File: src/rtl/ddc_nco_mixer.sv
// ddc_nco_mixer: digital down-converter front end.
// A phase accumulator advances once per accepted sample. Its top bits index a
// quarter-wave sine table to produce the cosine/sine coefficients, which mix the
// real input into I/Q. Three register stages give a fixed 3-clk latency at one
// sample per clock.
// Build option: define DDC_ROUND_EN to round half-up before the final scaling
// shift; otherwise the shift truncates toward minus infinity.
module ddc_nco_mixer #(
    parameter int DATA_W  = 14,
    parameter int PHASE_W = 16,
    parameter int LUT_AW  = 6,
    parameter int COEF_W  = 12
) (
    input  logic                      clk,
    input  logic                      rst,
    input  logic                      in_valid,
    input  logic signed [DATA_W-1:0]  data_in,
    input  logic [PHASE_W-1:0]        phase_inc,
    input  logic                      phase_clr,
    output logic                      out_valid,
    output logic signed [DATA_W-1:0]  down_data_i,
    output logic signed [DATA_W-1:0]  down_data_q
);

    localparam int P_W    = LUT_AW + 2;
    localparam int PROD_W = DATA_W + COEF_W;
    localparam int N      = 1 << LUT_AW;
    localparam int AMP    = (1 << (COEF_W - 1)) - 1;
    localparam real PI    = 3.14159265358979323846;
    localparam logic [LUT_AW:0]  LUT_N   = (LUT_AW + 1)'(N);
    localparam logic [P_W-1:0]   QUARTER = P_W'(N);
`ifdef DDC_ROUND_EN
    localparam logic signed [PROD_W-1:0] RND_HALF = PROD_W'(1 << (COEF_W - 2));
`endif

    // Quarter-wave table S[k] = round(A*sin(pi*k/(2N))), k = 0..N.
    logic signed [COEF_W-1:0] sin_lut [0:N];

    for (genvar k = 0; k <= N; k++) begin : g_lut
        localparam int VAL = int'(real'(AMP) * $sin(PI * real'(k) / real'(2 * N)));
        assign sin_lut[k] = COEF_W'(VAL);
    end

    // Registered state
    logic [PHASE_W-1:0]       acc_q,      acc_d;
    logic                     s1_valid_q, s1_valid_d;
    logic signed [DATA_W-1:0] s1_data_q,  s1_data_d;
    logic [P_W-1:0]           s1_p_q,     s1_p_d;
    logic                     s2_valid_q, s2_valid_d;
    logic signed [DATA_W-1:0] s2_data_q,  s2_data_d;
    logic signed [COEF_W-1:0] s2_sin_q,   s2_sin_d;
    logic signed [COEF_W-1:0] s2_cos_q,   s2_cos_d;
    logic                     out_valid_q, out_valid_d;
    logic signed [DATA_W-1:0] out_i_q,    out_i_d;
    logic signed [DATA_W-1:0] out_q_q,    out_q_d;

    // Combinational intermediates
    logic [P_W-1:0]           cos_p;
    logic [LUT_AW:0]          sin_addr;
    logic [LUT_AW:0]          cos_addr;
    logic signed [COEF_W-1:0] sin_mag;
    logic signed [COEF_W-1:0] cos_mag;
    logic signed [PROD_W-1:0] prod_i;
    logic signed [PROD_W-1:0] prod_q;
    logic signed [PROD_W-1:0] rnd_i;
    logic signed [PROD_W-1:0] rnd_q;

    // Phase accumulator and stage-1 capture of data and phase index
    always_comb begin
        acc_d      = acc_q;
        s1_valid_d = in_valid;
        s1_data_d  = data_in;
        // The sample uses the pre-update accumulator; a clear forces phase 0.
        s1_p_d     = phase_clr ? '0 : acc_q[PHASE_W-1 -: P_W];
        if (phase_clr) begin
            acc_d = in_valid ? phase_inc : '0;
        end else if (in_valid) begin
            acc_d = acc_q + phase_inc;
        end
    end

    // Stage 2: quadrant folding of the quarter-wave table into sin/cos
    always_comb begin
        cos_p    = s1_p_q + QUARTER;
        sin_addr = s1_p_q[LUT_AW] ? LUT_N - {1'b0, s1_p_q[LUT_AW-1:0]}
                                  : {1'b0, s1_p_q[LUT_AW-1:0]};
        cos_addr = cos_p[LUT_AW] ? LUT_N - {1'b0, cos_p[LUT_AW-1:0]}
                                 : {1'b0, cos_p[LUT_AW-1:0]};
        sin_mag  = sin_lut[sin_addr];
        cos_mag  = sin_lut[cos_addr];
        s2_sin_d   = s1_p_q[P_W-1] ? -sin_mag : sin_mag;
        s2_cos_d   = cos_p[P_W-1]  ? -cos_mag : cos_mag;
        s2_data_d  = s1_data_q;
        s2_valid_d = s1_valid_q;
    end

    // Stage 3: full-width products, optional rounding, scale back to DATA_W
    always_comb begin
        prod_i = PROD_W'(s2_data_q) * PROD_W'(s2_cos_q);
        prod_q = -(PROD_W'(s2_data_q) * PROD_W'(s2_sin_q));
`ifdef DDC_ROUND_EN
        rnd_i  = prod_i + RND_HALF;
        rnd_q  = prod_q + RND_HALF;
`else
        rnd_i  = prod_i;
        rnd_q  = prod_q;
`endif
        out_valid_d = s2_valid_q;
        out_i_d     = out_i_q;
        out_q_d     = out_q_q;
        if (s2_valid_q) begin
            // |coef| <= A keeps the scaled result inside DATA_W bits.
            out_i_d = DATA_W'(rnd_i >>> (COEF_W - 1));
            out_q_d = DATA_W'(rnd_q >>> (COEF_W - 1));
        end
    end

    // State registers with asynchronous reset
    always_ff @(posedge clk or posedge rst) begin
        if (rst) begin
            acc_q       <= '0;
            s1_valid_q  <= 1'b0;
            s1_data_q   <= '0;
            s1_p_q      <= '0;
            s2_valid_q  <= 1'b0;
            s2_data_q   <= '0;
            s2_sin_q    <= '0;
            s2_cos_q    <= '0;
            out_valid_q <= 1'b0;
            out_i_q     <= '0;
            out_q_q     <= '0;
        end else begin
            acc_q       <= acc_d;
            s1_valid_q  <= s1_valid_d;
            s1_data_q   <= s1_data_d;
            s1_p_q      <= s1_p_d;
            s2_valid_q  <= s2_valid_d;
            s2_data_q   <= s2_data_d;
            s2_sin_q    <= s2_sin_d;
            s2_cos_q    <= s2_cos_d;
            out_valid_q <= out_valid_d;
            out_i_q     <= out_i_d;
            out_q_q     <= out_q_d;
        end
    end

    assign out_valid   = out_valid_q;
    assign down_data_i = out_i_q;
    assign down_data_q = out_q_q;

endmodule

File: config.mk
export PLATFORM = ihp-sg13g2
export DESIGN_NAME = ddc_nco_mixer
export DESIGN_NICKNAME = d
export VERILOG_FILES = /design/src/rtl/ddc_nco_mixer.sv
export SDC_FILE = /design/constraint.sdc
export NUM_CORES = 1
export LEC_CHECK = 0
export BUFFER_PORTS_ARGS = -buffer_cell sg13g2_buf_2
export CAP_MARGIN = 20
export CELL_PAD_IN_SITES_DETAIL_PLACEMENT = 1
export CELL_PAD_IN_SITES_GLOBAL_PLACEMENT = 1
export CORE_ASPECT_RATIO = 1.1
export CORE_MARGIN = 20
export CORE_UTILIZATION = 31
export CTS_BUF_LIST = sg13g2_buf_16
export CTS_CLUSTER_DIAMETER = 30
export DETAILED_ROUTE_END_ITERATION = 7
export PLACE_DENSITY = 0.59
export SLEW_MARGIN = 0
export SYNTH_ARGS = -nofsm -noshare
export SYNTH_HDL_FRONTEND = slang
export SYNTH_SLANG_ARGS = --single-unit
File: constraint.sdc
create_clock -name clk -period 3.5 [get_ports clk]
set_input_delay 0.35 -clock clk [delete_from_list [all_inputs] [get_ports clk]]
set_output_delay 0.35 -clock clk [all_outputs]
set_load 0.01 [all_outputs]
-- Yosys cells after proc, flatten, opt, wreduce, memory -nomap -nowiden
Memories as Yosys holds them, arrays and structs flattened.
Index checks and enable logic that the tools add are counted.
Widths: inputs -> output; s select.
- memory bits (read-only): 3072
- logic and storage cells: 39
- output and inout port bits: 29
- memories kept: 2
- flip-flop bits (word level): 107
- memory list (name ; words ; width ; rd ports ; clocked after Yosys merged registers in ; write ports ; line ; text):
    (name not given) ; 128 ; 12 ; 1 ; 0 ; 0 ; 89 ; sin_mag = sin_lut[sin_addr];
    (name not given) ; 128 ; 12 ; 1 ; 0 ; 0 ; 90 ; cos_mag = sin_lut[cos_addr];
- bitwise gates (word level): 2
- reduce and logical (&&, ||, !) cells: 1
- order comparisons: 2
- multiply operators: 2
- multiplexer cells: 12
- add/subtract/negate cells: 7
- operators with widths (kind ; number):
    $mux 12 ; 6
    $mul 14x12->25 ; 2
    $mux 16 ; 3
    $neg 25->25 ; 1
    $neg 12->12 ; 2
    $add 16x16->16 ; 1
    $ge 8x8->1 const B ; 2
    $not 7->8 ; 2
    $mux 7 ; 2
    $sub 7x6->7 const A ; 2
    $add 8x7->8 const B ; 1
    $mux 8 ; 1
    $reduce_bool 2->1 ; 1

-- Logic depth before layout (Yosys ltp)
Gate-level depths: netlist (run 1).
- depth in word-level cells: 9
- depth in mapped cells: 36
- gate-level depth less buffers: 27

-- Least setup slack after synthesis (run 1)
No wires, ideal clock.
- path type: register to register
- from: reg s2_cos_q[1]
- to: reg out_i_q[13], in the netlist down_data_i[13]
- period minus slack after synthesis: 3835 ps
- setup slack: -335 ps
- cell stages (with the launch flop): 37
- arrival: 3717 ps
- path through: dfrbpq_1 -> buf_16 -> nand2_1 -> a21o_1 -> buf_2 -> nand2_1 -> a221oi_1 -> buf_4 -> or3_2 -> buf_8 -> nand3_1 -> and2_2 -> a221oi_1 -> a221oi_1 -> a221oi_1 -> a22oi_1 -> o21ai_1 -> buf_4 -> a21oi_2 -> o21ai_1 -> buf_4 -> a21oi_2 -> o21ai_1 -> buf_4 -> a22oi_1 -> a21oi_2 -> o21ai_1 -> or2_1 -> buf_4 -> nand3b_1 -> a22oi_1 -> buf_4 -> a221oi_1 -> o21ai_1 -> a21oi_2 -> xnor2_1 -> mux2_1
- cells in the longest elaborated chain, start to end: 1
- ends and longest elaborated chain (element ; line ; text):
    start: declaration ; 52 ; logic signed [COEF_W-1:0] s2_cos_q, s2_cos_d;
    start signal: assignment ; 140 ; s2_cos_q <= s2_cos_d;
    $mul 14x12->25 ; 99 ; prod_i = PROD_W'(s2_data_q) * PROD_W'(s2_cos_q);
    end signal: assignment ; 142 ; out_i_q <= out_i_d;
    end: declaration ; 54 ; logic signed [DATA_W-1:0] out_i_q, out_i_d;
Every way passes these cells.
A chain may end at the register's enable or synchronous reset.

-- Final worst setup path (run 1)
- from: reg s2_cos_q[5]
- to: reg out_i_q[13], in the netlist down_data_i[13]
Same word-level chain as after synthesis.

==> results_dict.tcl, run 1 <==
set metrics [dict create \
    holdPathEnd "s1_data_q[11]" \
    num_vias 29480 \
    grt-ovfl-total 0 \
    drv_fanout 1 \
    drt_iter0_drc 1464 \
    synth.largest_area_cell "xnor2_1" \
    gp_congestion 0.505 \
    vias_per_cell 5.78 \
    critPathArrivalTime_ps 4380 \
    io_buffers 62 \
    postRouteAntennaNets 0 \
    synth.yosys.warnings 1 \
    drive_gt1_share_pct 7.52 \
    synth.most_common_cell "nand2_1" \
    synth_nets 4078 \
    tritoncts "built" \
    tap-cell-count 0 \
    fin_tns_setup_ps -5770 \
    worst-path-buf-inv 9 \
    drc 0 \
    first_global_vias 30069 \
    dp_hpwl_mm 100 \
    clk_pin_slew_ps 30 \
    clk_path_buf_depth 2 \
    crit_family "compound AO/OA/AOI/OAI gates" \
    coreArea_um2 139000 \
    area_delta_synth_final_pct 20.8 \
    reg2reg_slack_ps -750 \
    r2r-start "s2_cos_q[5]" \
    slew_violations 0 \
    critical_path_required_ps 3640 \
    stdcell_area_um2 52900 \
    antenna_found_initial 0 \
    synth.avg_cell_area_um2 10.8 \
    final_nets 5127 \
    wl_per_cell_um 24.0 \
    place_area_um2 50100 \
    fin_crit_ps 4250 \
    start_util_pct 31.4 \
    die_area_um2 173000 \
    crit_type "reg2reg" \
    holdPathStages 1 \
    drv_cap 0 \
    rsz0062_at_grt "true" \
    rr_endpoint "down_data_i[13]" \
    n_antenna_cell 0 \
    synthDistinctLibCells 37 \
    die_h_um 434 \
    maxSlewHeadroom_pct 78.2 \
    fmax_mhz 235 \
    final_hold_viol_count 0 \
    post-route-period-util_pct 121 \
    firstDrtPassIters 5 \
    setup_viol_count_final 15 \
    fin_ws_ps -747 \
    hold_start "data_in[11]" \
    status "complete, but fails checks" \
    h-tree-depth 4 \
    worstSkewPairLatency_ps 250 \
    tightest_slew_ps 546 \
    fp.dieW_um 398 \
    cp-end-kind "flip-flop" \
    root_buffer "buf_16" \
    ys_seq_area_share_pct 12.0 \
    netlist_area_um2 43800 \
    crit_path_max_fanout 6 \
    skew_ps 20.6 \
    hp-class "in2reg" \
    rr_worst_depth 35 \
    cts_sinks 107 \
    grt_pass1_wl_mm 193 \
    grt.total_usage_pct 9.03 \
    rows 103 \
    synthDominantCellAreaShare_pct 16.1 \
    grt_max_degree 17 \
    critPathMaxStageDelay_ps 220 \
    failed_checks "fanout limit, setup timing" \
    synth_cells 4044 \
    slowest_stage "dfrbpq_2" \
    worstSetupStartpointType "flip-flop" \
    cts_buffers 17 \
    ys_seq_elements 107 \
    synth_common_cells "nand2_1 (678), o21ai_1 (492), xnor2_1 (486)" \
    routed_wl_mm 122 \
    synthFlopType "dfrbpq_1" \
    io_pins 63 \
    synthTopCellsByArea "xnor2_1 (16%), dfrbpq_1 (12%), nand2_1 (11%), o21ai_1 (10%), a21oi_1 (6.1%)" \
]
sequential cells by signal, indices dropped and copies added (netlist names):
| name | count |
|---|---|
| s2_data_q | 14 |
| s1_data_q | 14 |
| out_valid | 1 |
| down_data_q | 14 |
| s1_valid_q | 1 |
| acc_q | 16 |
| s1_p_q | 8 |
| down_data_i | 14 |
| s2_cos_q | 12 |
| s2_sin_q | 12 |
| out_valid_d | 1 |
worst max-delay path by stage:
stage / slack [ps] / depth (start not counted) / endpoint / from
floorplan: -220 / 35 / down_data_i[13] / s2_data_q[6]
global placement: -680 / 31 / down_data_q[13] / s2_data_q[2]
detailed placement: -740 / 31 / down_data_q[13] / s2_data_q[2]
CTS: -610 / 29 / down_data_i[13] / s2_cos_q[0]
global route: -1150 / 34 / down_data_i[13] / s2_cos_q[3]
finish: -750 / 35 / down_data_i[13] / s2_cos_q[5]
worst register-to-register path, delay by kind of cell, from the launching register on:
kind / cells / stage delay (ps)
AO/OA/AOI/OAI: 14 / 1540
XOR/XNOR: 6 / 740
buffers and inverters: 9 / 960
flip-flops: 1 / 220
multiplexers: 1 / 110
AND/OR/NAND/NOR: 5 / 580
logic make-up after synthesis:
logic type / synth area share [%]
XOR/XNOR: 20.6
AO/OA/AOI/OAI: 24.8
AND/OR/NAND/NOR: 29.8
flip-flops: 12.0
buffers and inverters: 10.9
multiplexers: 1.95
area by class of cell:
| type | count | area, um^2 |
|---|---|---|
| Inverter | 144 | 786 |
| Clock inverter | 5 | 27.2 |
| Multi-Input combinational cell | 3367 | 34200 |
| Sequential cell | 107 | 5270 |
| Timing Repair Buffer | 1456 | 11900 |
| Fill cell | 11201 | 86500 |
| Clock buffer | 17 | 771 |
cells in the final DEF, fill, tap and decap left out, drive strengths merged:
cell type     n
mux2         45
a21o         76
nor2        354
xnor2       486
nand2       682
a221oi       79
nand3        70
and4          4
nor3         72
o21ai       492
nor2b        64
or2          94
or4           1
nand3b       10
buf        1473
and3         17
and2        103
or3          17
dfrbpq      107
inv         149
xor2        137
nor4          5
a21oi       310
a22oi       129
nand4        41
nand2b       78
mux4          1
layer usage:
metal / global-route usage (%) / wire (um)
Metal5: 0 / 19
Metal4: 0.244 / 4730
Metal3: 13.2 / 48400
Metal2: 23.8 / 69000
through the flow:
step | hold slack, ps | util, % | std cells | worst slack, ps
final | 188 | 38.0 | 5096 | -747
after global placement | 184 | 36.0 | 4920 | -681
after detailed placement | 185 | 36.0 | 4920 | -737
after global routing | 94.2 | 38.0 | 5096 | -1150
after floorplan | 184 | - | 4044 | -220
after CTS | 80.1 | 37.7 | 5081 | -607
what timing repair did:
action	CTS	global route
pin swaps	151	155
setup endpoints to repair	18	27
hold endpoints to repair	0	0
gates resized for setup	106	66
setup buffers	142	69
hold buffers	0	0
Power of run 1 is left out: the tool's default activity adds up to more than one toggle a clock period on the data nets, which glitch-free logic cannot reach.
==> inputs of run 2 (changes only) <==
--- a/config.mk
+++ b/config.mk
@@ -10,7 +10,6 @@
 export CELL_PAD_IN_SITES_DETAIL_PLACEMENT = 1
 export CELL_PAD_IN_SITES_GLOBAL_PLACEMENT = 1
 export CORE_ASPECT_RATIO = 1.1
-export CORE_MARGIN = 20
 export CORE_UTILIZATION = 31
 export CTS_BUF_LIST = sg13g2_buf_16
 export CTS_CLUSTER_DIAMETER = 30
==> results_dict.tcl, run 2 (same netlist as run 1, synthesis figures left out) <==
set metrics [dict create \
    status "complete, but fails checks" \
    failed_checks "fanout limit, setup timing" \
    cp-end-kind "flip-flop" \
    fin_crit_ps 4280 \
    cts_buffers 17 \
    drv_cap 0 \
    crit_type "reg2reg" \
    worstSetupStartpointType "flip-flop" \
    vias_per_cell 5.79 \
    stdcell_area_um2 52700 \
    slew_violations 0 \
    top_register "acc_q" \
    tritoncts "built" \
    postRouteAntennaNets 0 \
    clk_path_buf_depth 2 \
    post-route-period-util_pct 122 \
    antenna_found_initial 0 \
    tap-cell-count 0 \
    num_vias 29455 \
    crit_path_max_fanout 4 \
    largest_reg_flops 16 \
    first_global_vias 29660 \
    die_h_um 429 \
    grt_max_degree 17 \
    reg2reg_slack_ps -780 \
    critPathMaxStageDelay_ps 240 \
    grt-ovfl-total 0 \
    io_pins 63 \
    dp_hpwl_mm 100 \
    maxSlewHeadroom_pct 78.9 \
    gp_congestion 0.540 \
    skew_ps 18.7 \
    n_antenna_cell 0 \
    area_delta_synth_final_pct 20.3 \
    die_area_um2 169000 \
    io_buffers 62 \
    grt_pass1_wl_mm 191 \
    final_common_cell "buf_1" \
    hp-class "in2reg" \
    fin_ws_ps -779 \
    cts_sinks 107 \
    clk_pin_slew_ps 30 \
    setup_viol_count_final 17 \
    root_buffer "buf_16" \
    final_nets 5120 \
    drive_gt1_share_pct 7.09 \
    start_util_pct 31.4 \
    firstDrtPassIters 5 \
    fmax_mhz 234 \
    routed_wl_mm 121 \
    critPathArrivalTime_ps 4410 \
    worstSkewPairLatency_ps 250 \
    cts_hold_buf 0 \
    rows 103 \
    drc 0 \
    mostFrequentLayoutCells "buf_1 (1202), nand2_1 (649), o21ai_1 (492)" \
    tightest_slew_ps 530 \
    h-tree-depth 4 \
    rsz0062_at_grt "true" \
    fp.dieW_um 393 \
    drv_fanout 1 \
    coreArea_um2 139000 \
    slowest_stage "dfrbpq_2" \
    drt_iter0_drc 1523 \
    wl_per_cell_um 23.7 \
    final_hold_viol_count 0 \
    place_area_um2 50400 \
    grt.total_usage_pct 9.18 \
    critical_path_required_ps 3630 \
]
[run 2: cell count changes in the layout (fill, tap and decap cells not counted), moves of 4 or more]
cell | previous run | this run
nand2_1 | 643 | 649
buf_8 | 43 | 47
dfrbpq_2 | 17 | 11
a21oi_1 | 274 | 279
nand2_2 | 39 | 33
a21oi_2 | 36 | 31
dfrbpq_1 | 90 | 96
buf_2 | 170 | 176
buf_1 | 1214 | 1202
[run 2: area by class of cell]
type	count	area (um^2)
fillers	11221	86700
multi-input cells	3367	34100
repair buffers	1449	11800
flip-flops and latches	107	5260
inverters	144	786
clock buffers	17	771
clock inverters	5	27.2
[run 2: worst paths after layout]
check	startpoint	end	cells after the start
worst max-delay path	s2_cos_q[0]	down_data_i[11]	36
worst min-delay path	data_in[13]	s1_data_q[13]	1
worst max register to register	s2_cos_q[0]	down_data_i[11]	36
worst min register to register	s1_valid_q	out_valid_d	0
max in group asynchronous	rst	down_data_q[0]	5
min in group asynchronous	rst	acc_q[6]	2
[run 2: per-stage QoR]
step / std cells / setup TNS, ps / utilization, % / worst slack (ps) / hold slack [ps]
CTS: 5042 / -5740 / 37.4 / -550 / 88.3
detailed placement: 4939 / -7600 / 36.2 / -704 / 185
floorplan: 4044 / -451 / - / -220 / 184
finish: 5089 / -7250 / 37.8 / -779 / 188
global placement: 4939 / -5910 / 36.2 / -588 / 184
global route: 5089 / -13850 / 37.8 / -1110 / 90.3
[run 2: critical path, delay by kind of cell, from the launching register on]
| family | cells | cell delay, ps |
|---|---|---|
| DFF | 1 | 240 |
| AOI/OAI and AO/OA | 15 | 1660 |
| and+or+nand+nor | 7 | 660 |
| xor gates and xnor gates | 2 | 270 |
| muxes | 2 | 290 |
| buffers and inverters | 10 | 1050 |
[run 2: routing by layer]
| layer | global-route usage [%] | vias up | wire length (um) |
|---|---|---|---|
| Metal1 | - | 15551 | - |
| Metal4 | 0.361 | 6 | 5210 |
| Metal2 | 24.2 | 13196 | 68800 |
| Metal3 | 13.2 | 702 | 46700 |
| Metal5 | 0 | - | 40 |
[run 2: timing repair]
| item | in CTS | in global routing |
|---|---|---|
| gates resized for setup | 62 | 58 |
| pin swaps | 64 | 79 |
| setup buffers | 81 | 52 |
| setup endpoints to repair | 17 | 25 |
Power of run 2 is left out for the same reason.
==> inputs of run 3 (changes only) <==
==> constraint.sdc (replaced) <==
create_clock -name clk -period 3.5 [get_ports clk]
set_input_delay 0.525 -clock clk [delete_from_list [all_inputs] [get_ports clk]]
set_output_delay 0.525 -clock clk [all_outputs]
set_load 0.01 [all_outputs]
==> results_dict.tcl, run 3 (same netlist as run 1, synthesis figures left out) <==
set metrics [dict create \
    status "complete, but fails checks" \
    failed_checks "fanout limit, setup timing" \
    area_delta_synth_final_pct 20.0 \
    root_buffer "buf_16" \
    drt_iter0_drc 1479 \
    crit_top_cell "o21ai_1" \
    drc 0 \
    critical_path_required_ps 3630 \
    tap-cell-count 0 \
    coreArea_um2 139000 \
    tritoncts "built" \
    tightest_slew_ps 524 \
    final_hold_viol_count 0 \
    die_h_um 429 \
    holdPathStages 0 \
    worst-path-buf-inv 10 \
    fin_tns_setup_ps -6200 \
    fmax_mhz 237 \
    timing.hold.ws_ps 191 \
    drv_cap 0 \
    cts_buffers 17 \
    slew_violations 0 \
    setup_viol_count_final 15 \
    vias_per_cell 5.83 \
    critPathMaxStageDelay_ps 240 \
    routed_wl_mm 121 \
    n_antenna_cell 0 \
    fin_ws_ps -724 \
    crit_path_max_fanout 4 \
    top_register "acc_q" \
    crit_type "reg2reg" \
    wl_metal3_mm 47.0 \
    wl_metal2_mm 69.0 \
    first_global_vias 29919 \
    dr_wl_metal4_mm 4.88 \
    clk_pin_slew_ps 30 \
    fin_crit_ps 4220 \
    worstSetupStartpointType "flip-flop" \
    die_area_um2 169000 \
    place_area_um2 50200 \
    antenna_found_initial 0 \
    post-route-period-util_pct 121 \
    h-tree-depth 4 \
    grt_max_degree 17 \
    final_common_cell "buf_1" \
    maxSlewHeadroom_pct 79.1 \
    postRouteAntennaNets 0 \
    fp.dieW_um 393 \
    worstSkewPairLatency_ps 240 \
    dp_hpwl_mm 99.8 \
    hp-class "reg2reg" \
    grt_pass1_wl_mm 193 \
    largest_reg_flops 16 \
    rows 103 \
    clk_path_buf_depth 2 \
    wl_per_cell_um 24.0 \
    gp_congestion 0.502 \
    rr_worst_depth 37 \
    mostFrequentLayoutCells "buf_1 (1140), nand2_1 (648), o21ai_1 (492)" \
    cp-end-kind "flip-flop" \
    preCtsSetupSlack_ps -809 \
    grt.total_usage_pct 9.31 \
    drive_gt1_share_pct 7.65 \
    slowest_stage "dfrbpq_2" \
    io_buffers 62 \
    final_nets 5062 \
    firstDrtPassIters 5 \
    grt-ovfl-total 0 \
    crit_family "compound AO/OA/AOI/OAI gates" \
    drv_fanout 1 \
    critPathArrivalTime_ps 4350 \
    skew_ps 14.1 \
    stdcell_area_um2 52600 \
    cts_sinks 107 \
    start_util_pct 31.4 \
    rsz0062_at_grt "true" \
    num_vias 29354 \
    path_depth 37 \
    io_pins 63 \
]
-- run 3: path summary, 6_finish.rpt --
path                              start               to  slack (ps)
min in group asynchronous           rst         acc_q[0]         780
min reg2reg                s1_data_q[4]     s2_data_q[4]         190
max reg2reg                 s2_cos_q[0]  down_data_i[13]        -720
max in group asynchronous           rst      s2_cos_q[7]        2000
max                         s2_cos_q[0]  down_data_i[13]        -720
min                        s1_data_q[4]     s2_data_q[4]         190
-- run 3: through the flow --
| step | utilization [%] | instances |
|---|---|---|
| final | 37.7 | 5031 |
| after global placement | 36.0 | 4902 |
| after global routing | 37.7 | 5031 |
| after detailed placement | 36.0 | 4902 |
| after floorplan | - | 4044 |
| after CTS | 37.5 | 5035 |
-- run 3: timing repair --
item	in CTS	in global routing
setup buffers	112	52
hold buffers	0	0
pin swaps	101	115
setup endpoints to repair	19	27
resized for setup	93	66
-- run 3: metal layers --
metal	global-route usage, %	vias up	share of wire (%)
Metal5	0	-	0.049
Metal1	-	15452	-
Metal4	0.257	8	4.0
Metal3	13.2	674	39
Metal2	24.9	13220	57
-- run 3: worst reg2reg max path, delay by kind of cell, from the launching register on --
| family | cells | stage delay, ps |
|---|---|---|
| AO/OA/AOI/OAI | 15 | 1540 |
| XOR/XNOR | 3 | 350 |
| AND/OR/NAND/NOR | 7 | 670 |
| multiplexers | 2 | 280 |
| buffers and inverters | 10 | 1040 |
| flip-flops | 1 | 240 |
-- run 3: cell type report --
type | instances | area (um^2)
clock inverters | 5 | 27.2
multi-input cells | 3367 | 34200
fillers | 11181 | 86800
flip-flops and latches | 107 | 5270
clock buffers | 17 | 771
inverters | 144 | 786
repair buffers | 1391 | 11600
Power of run 3 is left out for the same reason.
